### config.mk
export PLATFORM = ihp-sg13g2
export DESIGN_NAME = buffer_window_reader_flat
export DESIGN_NICKNAME = d
export VERILOG_FILES = /design/src/rtl/cnn_buf_pkg.sv /design/src/rtl/buffer_window_reader_if.sv /design/src/rtl/buffer_window_reader_addr_gen.sv /design/src/rtl/buffer_window_reader.sv /design/src/flat_wrapper.sv
export SDC_FILE = /design/constraint.sdc
export NUM_CORES = 1
export LEC_CHECK = 0
export BUFFER_PORTS_ARGS = -buffer_cell sg13g2_buf_2
export CAP_MARGIN = 15
export CORE_MARGIN = 22
export CORE_UTILIZATION = 45
export CTS_CLUSTER_SIZE = 6
export DETAILED_ROUTE_END_ITERATION = 12
export GPL_TIMING_DRIVEN = 0
export MAX_ROUTING_LAYER = Metal4
export PLACE_DENSITY_LB_ADDON = 0.08
export SLEW_MARGIN = 25
export SYNTH_ARGS = -nofsm -noshare
export SYNTH_HDL_FRONTEND = slang
export SYNTH_SLANG_ARGS = --single-unit
### constraint.sdc
create_clock -name clk -period 1.9 [get_ports clk]
set_input_delay 0.19 -clock clk [delete_from_list [all_inputs] [get_ports clk]]
set_output_delay 0.19 -clock clk [all_outputs]
set_load 0.01 [all_outputs]
### src/rtl/cnn_buf_pkg.sv
// Shared widths and read-sequencer state type for the CNN line buffer.
// The buffer module imports the same width constants.
package cnn_buf_pkg;

  localparam int DATA_W    = 8;
  localparam int ADDR_W    = 4;
  localparam int BUF_DEPTH = 1 << ADDR_W;

  typedef enum logic [2:0] {
    IDLE,
    RD,
    CAP,
    HOLD,
    FIN
  } rd_state_t;

endpackage

### src/rtl/buffer_window_reader_if.sv
// Control, buffer read port and tap stream of the window reader.
// The slave modport is the reader's view; master is the surrounding logic.
interface buffer_window_reader_if;
  import cnn_buf_pkg::*;

  logic                     start;
  logic [ADDR_W-1:0]        base_addr;
  logic [ADDR_W-1:0]        num_windows;
  logic [ADDR_W-1:0]        rdb_addr;
  logic signed [DATA_W-1:0] buf_data;
  logic signed [DATA_W-1:0] win_data;
  logic [ADDR_W-1:0]        win_tap;
  logic                     win_last;
  logic                     win_valid;
  logic                     win_ready;
  logic                     busy;
  logic                     done;

  modport slave (
    input  start, base_addr, num_windows, buf_data, win_ready,
    output rdb_addr, win_data, win_tap, win_last, win_valid, busy, done
  );

  modport master (
    output start, base_addr, num_windows, buf_data, win_ready,
    input  rdb_addr, win_data, win_tap, win_last, win_valid, busy, done
  );

endinterface

### src/rtl/buffer_window_reader_addr_gen.sv
// Window/tap counters for the read sequencer; produces the registered
// buffer read address for the current (window, tap) pair.
module window_addr_gen
  import cnn_buf_pkg::*;
#(
  parameter int KERNEL = 3,
  parameter int STRIDE = 1
) (
  input  logic              clk,
  input  logic              reset,
  input  logic              load,
  input  logic              advance,
  input  logic [ADDR_W-1:0] base,
  input  logic [ADDR_W-1:0] num,
  output logic [ADDR_W-1:0] addr,
  output logic [ADDR_W-1:0] k,
  output logic              last_tap,
  output logic              last_all
);

  localparam logic [ADDR_W-1:0] K_LAST = ADDR_W'(KERNEL - 1);
  localparam logic [ADDR_W-1:0] STEP   = ADDR_W'(STRIDE);

  logic [ADDR_W-1:0] win_start;
  logic [ADDR_W-1:0] w;
  logic [ADDR_W-1:0] num_q;

  // Address arithmetic wraps modulo the buffer depth by truncation.
  always_ff @(posedge clk or posedge reset) begin
    if (reset) begin
      win_start <= '0;
      addr      <= '0;
      k         <= '0;
      w         <= '0;
      num_q     <= '0;
    end else if (load) begin
      win_start <= base;
      addr      <= base;
      k         <= '0;
      w         <= '0;
      num_q     <= num;
    end else if (advance) begin
      if (last_tap) begin
        k         <= '0;
        w         <= w + 1'b1;
        win_start <= win_start + STEP;
        addr      <= win_start + STEP;
      end else begin
        k    <= k + 1'b1;
        addr <= addr + 1'b1;
      end
    end
  end

  assign last_tap = (k == K_LAST);
  assign last_all = last_tap && (w == num_q - 1'b1);

endmodule

### src/rtl/buffer_window_reader.sv
// Read-side sequencer: walks the line buffer through overlapping windows
// and streams each tap downstream over valid/ready.
//
// state | meaning
// IDLE  | waiting for start; base/num captured on accept
// RD    | rdb_addr presented for the current (w,k)
// CAP   | buffer data returned, registered into win_data
// HOLD  | win_valid high, outputs frozen until handshake
// FIN   | done pulse, busy low, back to IDLE
module buffer_window_reader
  import cnn_buf_pkg::*;
#(
  parameter int KERNEL = 3,
  parameter int STRIDE = 1
) (
  input logic                   clk,
  input logic                   reset,
  buffer_window_reader_if.slave bus
);

  rd_state_t                state;
  logic                     load;
  logic                     advance;
  logic [ADDR_W-1:0]        gen_addr;
  logic [ADDR_W-1:0]        gen_k;
  logic                     last_tap;
  logic                     last_all;
  logic signed [DATA_W-1:0] win_data_q;
  logic [ADDR_W-1:0]        win_tap_q;
  logic                     win_last_q;
  logic                     win_valid_q;
  logic                     busy_q;
  logic                     done_q;

  assign load    = (state == IDLE) && bus.start && (bus.num_windows != '0);
  // The final handshake leaves the counters alone so rdb_addr keeps its last value.
  assign advance = (state == HOLD) && bus.win_ready && !last_all;

  window_addr_gen #(
    .KERNEL (KERNEL),
    .STRIDE (STRIDE)
  ) u_addr_gen (
    .clk      (clk),
    .reset    (reset),
    .load     (load),
    .advance  (advance),
    .base     (bus.base_addr),
    .num      (bus.num_windows),
    .addr     (gen_addr),
    .k        (gen_k),
    .last_tap (last_tap),
    .last_all (last_all)
  );

  always_ff @(posedge clk or posedge reset) begin
    if (reset) begin
      state       <= IDLE;
      win_data_q  <= '0;
      win_tap_q   <= '0;
      win_last_q  <= 1'b0;
      win_valid_q <= 1'b0;
      busy_q      <= 1'b0;
      done_q      <= 1'b0;
    end else begin
      done_q <= 1'b0;
      case (state)
        IDLE: begin
          if (bus.start) begin
            if (bus.num_windows == '0) begin
              state  <= FIN;
              done_q <= 1'b1;
            end else begin
              state  <= RD;
              busy_q <= 1'b1;
            end
          end
        end
        RD: state <= CAP;
        CAP: begin
          win_data_q  <= bus.buf_data;
          win_tap_q   <= gen_k;
          win_last_q  <= last_tap;
          win_valid_q <= 1'b1;
          state       <= HOLD;
        end
        HOLD: begin
          if (bus.win_ready) begin
            win_valid_q <= 1'b0;
            if (last_all) begin
              state  <= FIN;
              busy_q <= 1'b0;
              done_q <= 1'b1;
            end else begin
              state <= RD;
            end
          end
        end
        FIN: state <= IDLE;
        default: state <= IDLE;
      endcase
    end
  end

  assign bus.rdb_addr  = gen_addr;
  assign bus.win_data  = win_data_q;
  assign bus.win_tap   = win_tap_q;
  assign bus.win_last  = win_last_q;
  assign bus.win_valid = win_valid_q;
  assign bus.busy      = busy_q;
  assign bus.done      = done_q;

endmodule

### src/flat_wrapper.sv
// flat-port wrapper written by rule: the top's interface ports become plain ports
module buffer_window_reader_flat import cnn_buf_pkg::*;
#(
  parameter int KERNEL = 3,
  parameter int STRIDE = 1
)
  (clk, reset, bus_start, bus_base_addr, bus_num_windows, bus_buf_data, bus_win_ready, bus_rdb_addr, bus_win_data, bus_win_tap, bus_win_last, bus_win_valid, bus_busy, bus_done);
  buffer_window_reader_if bus_i ();
  input logic clk;
  input logic reset;
  input wire logic [$bits(bus_i.start)-1:0] bus_start;
  input wire logic [$bits(bus_i.base_addr)-1:0] bus_base_addr;
  input wire logic [$bits(bus_i.num_windows)-1:0] bus_num_windows;
  input wire logic [$bits(bus_i.buf_data)-1:0] bus_buf_data;
  input wire logic [$bits(bus_i.win_ready)-1:0] bus_win_ready;
  output wire logic [$bits(bus_i.rdb_addr)-1:0] bus_rdb_addr;
  output wire logic [$bits(bus_i.win_data)-1:0] bus_win_data;
  output wire logic [$bits(bus_i.win_tap)-1:0] bus_win_tap;
  output wire logic [$bits(bus_i.win_last)-1:0] bus_win_last;
  output wire logic [$bits(bus_i.win_valid)-1:0] bus_win_valid;
  output wire logic [$bits(bus_i.busy)-1:0] bus_busy;
  output wire logic [$bits(bus_i.done)-1:0] bus_done;
  assign bus_i.start = bus_start;
  assign bus_i.base_addr = bus_base_addr;
  assign bus_i.num_windows = bus_num_windows;
  assign bus_i.buf_data = bus_buf_data;
  assign bus_i.win_ready = bus_win_ready;
  assign bus_rdb_addr = bus_i.rdb_addr;
  assign bus_win_data = bus_i.win_data;
  assign bus_win_tap = bus_i.win_tap;
  assign bus_win_last = bus_i.win_last;
  assign bus_win_valid = bus_i.win_valid;
  assign bus_busy = bus_i.busy;
  assign bus_done = bus_i.done;
  buffer_window_reader #(.KERNEL(KERNEL), .STRIDE(STRIDE)) u_core (.clk(clk), .reset(reset), .bus(bus_i));
endmodule
==> results of run 1 <==
-- worst paths after layout --
check | start | endpoint | slack, ps | cells after the start
worst max-delay path | u_core.u_addr_gen.num_q[3] | u_core.bus.done | 410 | 8
worst min-delay path | bus_base_addr[3] | u_core.u_addr_gen.win_start[3] | 150 | 3
worst max register to register | u_core.u_addr_gen.num_q[3] | u_core.bus.done | 410 | 8
min in group asynchronous | reset | u_core.u_addr_gen.k[1] | 470 | 4
max in group asynchronous | reset | u_core.bus.win_tap[1] | 1140 | 5
worst min register to register | u_core.bus.busy | u_core.bus.busy | 310 | 2
-- through the flow --
| stage | instances | cell area (µm²) | hold slack [ps] | total power, W |
|---|---|---|---|---|
| after floorplan | 182 | 3476 | 276.5 | 0.002448 |
| after global placement | 221 | 3830 | 289.2 | 0.002740 |
| after detailed placement | 233 | 3917 | 299.9 | 0.002793 |
| after CTS | 243 | 4053 | 139.6 | 0.003160 |
| after global routing | 243 | 4053 | 130.5 | 0.003319 |
| final | 243 | 4053 | 146.7 | 0.003129 |
-- registers in the layout, indices dropped and copies added, names as in the netlist --
| signal | count |
|---|---|
| u_core.u_addr_gen.w | 4 |
| u_core.u_addr_gen.k | 4 |
| u_core.bus.win_tap | 4 |
| u_core.bus.done | 1 |
| u_core.u_addr_gen.num_q | 4 |
| u_core.u_addr_gen.addr | 4 |
| u_core.bus.win_valid | 1 |
| u_core.state | 3 |
| u_core.bus.win_data | 8 |
| u_core.bus.win_last | 1 |
| u_core.u_addr_gen.win_start | 4 |
| u_core.bus.busy | 1 |
-- synthesized netlist by cell type, drive strengths merged (3+ instances only) --
cell type and instances:
xnor2 10, nand2 8, and2 5, mux2 20
nor3 8, buf 7, nand2b 4, xor2 7
nand3 7, a21oi 17, nor2 16, nand3b 3
o21ai 7, nor2b 5, inv 8, dfrbpq 39
-- cells by family after synthesis --
group,share of synthesized area
AO/OA/AOI/OAI,0.08453
XOR/XNOR,0.07098
buffers and inverters,0.03236
flip-flops,0.5496
multiplexers,0.1044
AND/OR/NAND/NOR,0.1581
-- worst register-to-register path: cells and delay by family, from the launching register on --
family | cells | stage delay, ps
AND/OR/NAND/NOR | 2 | 270
buffers and inverters | 2 | 320
multiplexers | 1 | 190
AO/OA/AOI/OAI | 2 | 270
flip-flops | 1 | 200
XOR/XNOR | 1 | 120
-- layout by cell type (no fill, tap or decap), types with 9 or more instances in the layout --
| master | instances |
|---|---|
| buf_4 | 11 |
| dfrbpq_1 | 39 |
| buf_2 | 41 |
| a21oi_1 | 17 |
| buf_1 | 15 |
| mux2_1 | 20 |
| inv_1 | 9 |
| xnor2_1 | 10 |
| nor2_1 | 16 |
-- cell type report --
class                           count  area, µm²  share of cell area
Buffer                              7      68.95             0.01701
Clock buffer                        9      130.6             0.03223
Clock inverter                      1      5.443            0.001343
Inverter                            8      43.55             0.01074
Multi-Input combinational cell    128       1453              0.3585
Sequential cell                    39       1911              0.4714
Timing Repair Buffer               51      440.9              0.1088
-- layer usage --
metal | vias to the layer above | part of all wire | global-route usage
Metal1 | 778 | - | -
Metal4 | 0 | 0.011 | 0
Metal3 | 12 | 0.44 | 0.08323
Metal2 | 642 | 0.55 | 0.1354
Metal5 | - | 0 | -
-- where the power goes --
| part | switching [W] | internal [W] | total, W |
|---|---|---|---|
| Sequential | 0.000182 | 0.00160 | 0.00178 |
| Combinational | 0.000463 | 0.000521 | 0.000985 |
| Clock | 0.000184 | 0.000175 | 0.000359 |
==> impl_results.md, run 1 <==
- Run status: finished, final reports clean
- Cell family with most CP delay: buffers and inverters
- Critical Path Fanout Max: 8
- Post-Synthesis Cells: 182
- CP bufs+invs: 2
- Peak supply drop: slightly below 0.005 V
- Fraction of layout cells with a size suffix above 1: 0.2263
- Part of the cycle the worst path needs: 0.7818
- Die area: between 15000 and 20000 µm²
- Port buffer count: 39
- Routed vias/inst: just under 6
- DRT Metal2 WL: 3.469 mm
- Detailed Route WL: between 6 and 7 mm
- Drt pass-1 iters: 4
- # rows: 23
- Clk Latency, worst-skew pair: 230 ps
- Clock root buffer: buf_4
- Initial antenna violation count: 0
- Largest net degree at the start of global routing: 9
- Cell type with the highest aggregate area in the netlist: dfrbpq_1
- Slowest Stage Delay on Critical Path: roughly 200 ps
- Synth warn: 1
- Hpwl dp: between 5 and 6 mm
- Tap Cells: 0
- Util after Layout: 0.5337
- Crit end category: flip-flop
- Overflow after GRT: 0
- Total Neg Setup Slack: 0 ps
- CP Launch Type: flip-flop
- Pwr per Cell Area: roughly 770 nW/µm²
- Sequential area share after synthesis: 0.5496
- Vias in the first global route: ~1600
- WP data required: ~2000 ps
- Synth top area share: 0.5496
- H-Tree Depth: 3
- Slew Limit Fails: 0
- Syn Area/Cell: 19.10 µm²
- Slowest cell on crit path: dfrbpq_1
- Fin nets: between 200 and 300
- Fmax: a little under 700 MHz
- Hold buffers post-CTS: 0
- Width of the die: 131.9 µm
- CTS resizes: 0
- DRC: 0
- Number of setup buffers added after CTS: 0
- CTS tree: built
- Final Hold Violating Endpoints: 0
- # IOs: 40
- Largest cells by area after synthesis: dfrbpq_1 (55%), mux2_1 (10%), a21oi_1 (4.4%), xnor2_1 (4.2%), nor2_1 (3.3%)
- GRT Util Overall: 0.07388
- Clock Skews: ~5.4 ps
- Final ANT Viol Nets: 0
- Max-slew headroom: 0.8635
- Crit Path Category: flip-flop to flip-flop
- Filler Cell Count: roughly 440
- Worst-path cell chain: xnor2_1 -> mux2_1 -> a221oi_1 -> buf_4 -> buf_1 -> and2_1 -> nand3_1 -> a21oi_1
- Clk buf depth: 2
- Worst-Margin Slew: 342.2 ps
- Type of the worst min-delay path: input port to flip-flop
- First-pass GRT wire length: roughly 10 mm
- Drt wl/cell: approximately 26 µm
- CTS Sinks: 39
- DRT iter0 DRCs: 83
- Core area: about 7600 µm²
- Leak pwr: ~240 nW
- Final setup margin: ~410 ps
- Metal4 wire length: between 60 and 70 µm
- N_diodes: 0
- Area delta synth->final: 16.60%
- Max-fanout violation count: 0
- Dominant synthesized flop cell: dfrbpq_1
- Tmin final: between 1000 and 1500 ps
- Cell area after synthesis: around 3500 µm²
- WL Metal3: 2.813 mm
- Total number of vias: ~1400
- Final number of setup-violating endpoints: 0
- Clock Pin Slew Worst Setup and Hold Paths: ~40 ps
- Place WS: approximately 440 ps
- Initial Util: 0.4577
- Max_cap viols: 0
- Die extent in y: around 130 µm
- Synthesized flop and latch total: 39
- Worst EP arrival: between 1500 and 2000 ps
- Total CTS buffers: 9
- Post-Syn Nets: a little over 200
- Yosys cell types: 27
- RePlAce Congestion: 0.6628
- RSZ-0062 raised after global routing: false
No activity file was read; power rests on OpenSTA's default activity.
==> run 2: changes to the inputs <==
Clock period 1.9 ns to 1.25 ns, I/O delays scaled along.
==> impl_results.md, run 2 (synthesis gave the netlist of run 1 again) <==
- Worst-path cell chain: xnor2_1 -> mux2_1 -> a221oi_1 -> buf_4 -> buf_8 -> and2_1 -> nand3_1 -> a21oi_1
- Drt wl/cell: 25.71 µm
- Vias in the first global route: 1603
- H-Tree Depth: 3
- Port buffer count: 39
- Initial antenna violation count: 0
- Core area: around 7600 µm²
- Fmax: between 700 and 800 MHz
- Detailed Route WL: 6.530 mm
- DRT iter0 DRCs: 71
- Pwr per Cell Area: approximately 1200 nW/µm²
- Crit path capture: u_core.bus.done
- RR Startpoint: u_core.u_addr_gen.w[3]
- Area delta synth->final: 21.03%
- Final Hold Violating Endpoints: 0
- Tmin final: between 1000 and 1500 ps
- Switch share: 0.2659
- RePlAce Congestion: between 0.6 and 0.7
- P_int: 0.003613 W
- Most frequent cells in the layout: buf_2 (43), dfrbpq_1 (37), buf_1 (22)
- Slowest Stage Delay on Critical Path: about 200 ps
- Hold buffers post-CTS: 0
- Crit path depth: 8
- Peak supply drop: between 0.01 and 0.015 V
- Most common cell after layout, fill and taps aside: buf_2
- Clk buf depth: 2
- Die extent in y: 131.9 µm
- Critical Path Fanout Max: 8
- CTS Sinks: 39
- Worst-Margin Slew: between 200 and 300 ps
- NetSw: 0.001309 W
- Place WS: -210.2 ps
- FF-to-FF End: u_core.bus.done
- Clock network power share: 0.112
- CP Launch Type: flip-flop
- Crit end category: flip-flop
- CP Launch Point: u_core.u_addr_gen.w[3]
- N_diodes: 0
- Combinational power share: 0.336
- Cell family with most CP delay: compound AO/OA/AOI/OAI gates
- Total number of vias: approximately 1500
- Type of the worst min-delay path: input port to flip-flop
- Fraction of layout cells with a size suffix above 1: 0.2717
- Die area: around 17000 µm²
- Crit Path Category: flip-flop to flip-flop
- Fin nets: ~280
- Largest register FFs: 8
- Filler Cell Count: between 400 and 500
- Finished Layout Cells: between 200 and 300
- # rows: 23
- Clk Latency, worst-skew pair: around 230 ps
- Total CTS buffers: 9
- Clock root buffer: buf_4
- Clock Skews: around 7.3 ps
- Reg power frac: 0.553
- Worst EP arrival: between 1000 and 1500 ps
- Setup slack, reg-to-reg: -70 ps
- Final number of setup-violating endpoints: 11
- Overflow after GRT: 0
- Part of the cycle the worst path needs: 1.054
- GRT Util Overall: 0.07517
- CTS tree: built
- Slew Limit Fails: 0
- Clock Pin Slew Worst Setup and Hold Paths: about 40 ps
- Initial Util: 0.4577
- Util after Layout: 0.5540
- WP data required: 1350 ps
- Max-fanout violation count: 0
- Run status: finished, violations left
- RSZ-0062 raised after global routing: true
- Leak pwr: between 200 and 250 nW
- Placed cell count: approximately 230
- # IOs: 40
- Routed vias/inst: 5.862
- Hpwl dp: roughly 5.0 mm
- Max_cap viols: 0
- Drt pass-1 iters: 4
- Power Total: 0.004922 W
- Final ANT Viol Nets: 0
- Max-slew headroom: 0.8854
- Largest net degree at the start of global routing: 9
- Reg2Reg Depth: 8
- Failing checks: setup timing
- CP bufs+invs: 2
- DRC: 0
- First-pass GRT wire length: 10.35 mm
- Width of the die: ~130 µm
- Slowest cell on crit path: dfrbpq_2
- Tap Cells: 0
- Final setup margin: -67.17 ps
==> run 2: routing by layer <==
metal   global-route usage  wire length (µm)
Metal5                   -                 0
Metal4                   0               162
Metal3             0.08486              2850
Metal2              0.1375              3518
==> run 2: timing repair <==
item,4_1_cts,5_1_grt
setup buffers,5,6
setup endpoints to repair,24,27
pin swaps,9,6
gates resized for setup,16,0
endpoints found under the hold margin,0,0
==> run 2: worst min-delay path by stage <==
| stage | start | endpoint | slack, ps | cells after the start |
|---|---|---|---|---|
| 5_1_grt | bus_base_addr[3] | u_core.u_addr_gen.win_start[3] | 70 | 3 |
| 3_5_place_dp | u_core.bus.busy | u_core.bus.busy | 300 | 2 |
| 4_1_cts | bus_base_addr[3] | u_core.u_addr_gen.win_start[3] | 70 | 3 |
| 2_1_floorplan | bus_base_addr[3] | u_core.u_addr_gen.win_start[3] | 220 | 2 |
| 6_report | bus_base_addr[3] | u_core.u_addr_gen.win_start[3] | 80 | 3 |
| 3_3_place_gp | u_core.bus.busy | u_core.bus.busy | 290 | 2 |
==> run 2: worst min-delay path: stages <==
cell and delay (ps):
buf_2 60, nand2_1 40, o21ai_1 50
==> run 2: power by group through the flow <==
stage               clock network, W  registers (W)  logic, W
global route                0.000615        0.00277   0.00183
finish                      0.000550        0.00272   0.00165
global placement                   0        0.00272   0.00145
CTS                         0.000567        0.00273   0.00165
floorplan                          0        0.00273  0.000987
detailed placement                 0        0.00274   0.00151
==> run 2: metrics by stage <==
step           instance area [µm²]  setup TNS (ps)  hold WS [ps]
3_5_place_dp                  3917           -3513         299.9
2_1_floorplan                 3476               0         220.6
4_1_cts                       4164          -225.7         74.62
3_3_place_gp                  3830           -2609         289.2
5_1_grt                       4208           -1805         65.48
6_report                      4208          -343.9         80.41
==> run 2: final cells by class <==
cell class	count	area, µm²	area share
Inverter	8	43.55	0.01035
Clock inverter	1	5.443	0.001294
Clock buffer	9	130.6	0.03105
Timing Repair Buffer	62	557.0	0.1324
Buffer	7	68.95	0.01639
Sequential cell	39	1914	0.4549
Multi-Input combinational cell	128	1488	0.3536
==> run 3: changes to the inputs <==
Settings changed: BUFFER_PORTS_ARGS -buffer_cell sg13g2_buf_2 to default, DONT_BUFFER_PORTS from default to 1.
==> impl_results.md, run 3 (synthesis gave the netlist of run 1 again) <==
- Run status: finished, violations left
- Failing checks: setup timing
- Finished Layout Cells: ~220
- Core area: around 7600 µm²
- Worst-Margin Slew: 296.9 ps
- Worst EP arrival: around 1400 ps
- Slowest Stage Delay on Critical Path: about 190 ps
- Area delta synth->final: 12.27%
- Tap Cells: 0
- Clock Pin Slew Worst Setup and Hold Paths: 40 ps
- N_diodes: 0
- Drt pass-1 iters: 4
- Peak supply drop: between 0.02 and 0.025 V
- Die extent in y: 131.9 µm
- Fmax: about 760 MHz
- Die area: around 17000 µm²
- Vias in the first global route: around 1500
- Total CTS buffers: 9
- Critical Path Fanout Max: 8
- # IOs: 40
- Final Hold Violating Endpoints: 0
- WP data required: about 1400 ps
- DRC: 0
- Most frequent cells in the layout: dfrbpq_1 (36), buf_1 (21), mux2_1 (20)
- Slew Limit Fails: 0
- Max-fanout violation count: 0
- Fraction of layout cells with a size suffix above 1: 0.1560
- Hpwl dp: 4.691 mm
- Overflow after GRT: 0
- Pwr per Cell Area: roughly 1200 nW/µm²
- GRT Util Overall: 0.07315
- H-Tree Depth: 3
- Power Total: between 0.004 and 0.005 W
- Part of the cycle the worst path needs: 1.048
- Worst-path cell chain: xnor2_1 -> mux2_1 -> a221oi_1 -> buf_4 -> buf_8 -> and2_1 -> nand3_1 -> a21oi_1
- Tmin final: around 1300 ps
- Leak pwr: 249.7 nW
- Slowest cell on crit path: dfrbpq_2
- Most common cell after layout, fill and taps aside: dfrbpq_1
- Clock root buffer: buf_4
- Worst hold margin: 27.87 ps
- # rows: 23
- Largest register FFs: 8
- Type of the worst min-delay path: input port to flip-flop
- Placed cell count: 193
- First-pass GRT wire length: slightly below 10 mm
- DRT iter0 DRCs: 50
- RSZ-0062 raised after global routing: true
- CP Launch Type: flip-flop
- Total number of vias: about 1400
- Drt wl/cell: 28.45 µm
- Largest net degree at the start of global routing: 9
- Port buffer count: 0
- Clk buf depth: 2
- Clk Latency, worst-skew pair: between 200 and 250 ps
- CTS Sinks: 39
- Fin nets: between 200 and 250
- Clock Skews: between 8 and 9 ps
- CTS tree: built
- Crit end category: flip-flop
- Final setup margin: -59.71 ps
- Width of the die: around 130 µm
- Initial Util: 0.4577
- Detailed Route WL: about 6.2 mm
- Filler Cell Count: between 400 and 500
- Max_cap viols: 0
- Routed vias/inst: approximately 6.3
- RePlAce Congestion: around 0.66
- Initial antenna violation count: 0
- Final number of setup-violating endpoints: 11
- Crit Path Category: flip-flop to flip-flop
- Final ANT Viol Nets: 0
- Max-slew headroom: 0.8816
run 3: stage by stage:
stage	cell area, µm²	setup WS [ps]	setup TNS [ps]	utilization
after floorplan	3476	83.16	0	-
after global placement	3476	-63.27	-337.8	0.4577
after detailed placement	3556	-233.0	-3809	0.4682
after CTS	3848	-52.84	-224.7	0.5067
after global routing	3903	-140.0	-1689	0.5139
final	3903	-59.71	-327.8	0.5139
run 3: layer usage:
layer | routed length, µm | GRT usage
Metal5 | 0 | -
Metal4 | 61 | 0
Metal3 | 2849 | 0.08526
Metal2 | 3291 | 0.1302
run 3: path summary, 6_finish.rpt:
path                            cells after the start                        from  slack, ps                        endpoint
worst max-delay path                                8  u_core.u_addr_gen.num_q[3]        -60                 u_core.state[2]
worst min-delay path                                1          bus_num_windows[3]         30      u_core.u_addr_gen.num_q[3]
worst max register to register                      8  u_core.u_addr_gen.num_q[3]        -60                 u_core.state[2]
worst min register to register                      2      u_core.u_addr_gen.k[1]        320          u_core.u_addr_gen.k[1]
max in group asynchronous                           3                       reset        720  u_core.u_addr_gen.win_start[1]
min in group asynchronous                           2                       reset        220          u_core.u_addr_gen.k[1]
run 3: cell type report:
cell class / count / area [µm²] / share of cell area
clock buffers: 9 / 130.6 / 0.03347
inverters: 8 / 43.55 / 0.01116
clock inverters: 1 / 5.443 / 0.001395
plain buffers: 7 / 68.95 / 0.01767
repair buffers: 26 / 246.8 / 0.06323
multi-input cells: 128 / 1491 / 0.3821
flip-flops and latches: 39 / 1916 / 0.4909
run 3: timing repair:
item | CTS | global route
pin swaps | 10 | 10
gates cloned | 0 | 0
setup buffers | 9 | 4
endpoints found under the setup margin | 25 | 19
hold buffers | 1 | 1
hold endpoints to repair | 1 | 1
resized for setup | 16 | 3
run 3: where the power goes:
group | switching (W) | internal, W
clock | 0.000276 | 0.000266
sequential | 0.000381 | 0.00244
combinational | 0.000600 | 0.000785
total | 0.00126 | 0.00350
run 3: critical path, delay by kind of cell, from the launching register on:
| kind | cells | cell delay [ps] |
|---|---|---|
| mux | 1 | 180 |
| simple gates | 2 | 210 |
| buf+inv | 2 | 230 |
| flops | 1 | 190 |
| compound gates | 2 | 250 |
| xor+xnor | 1 | 110 |
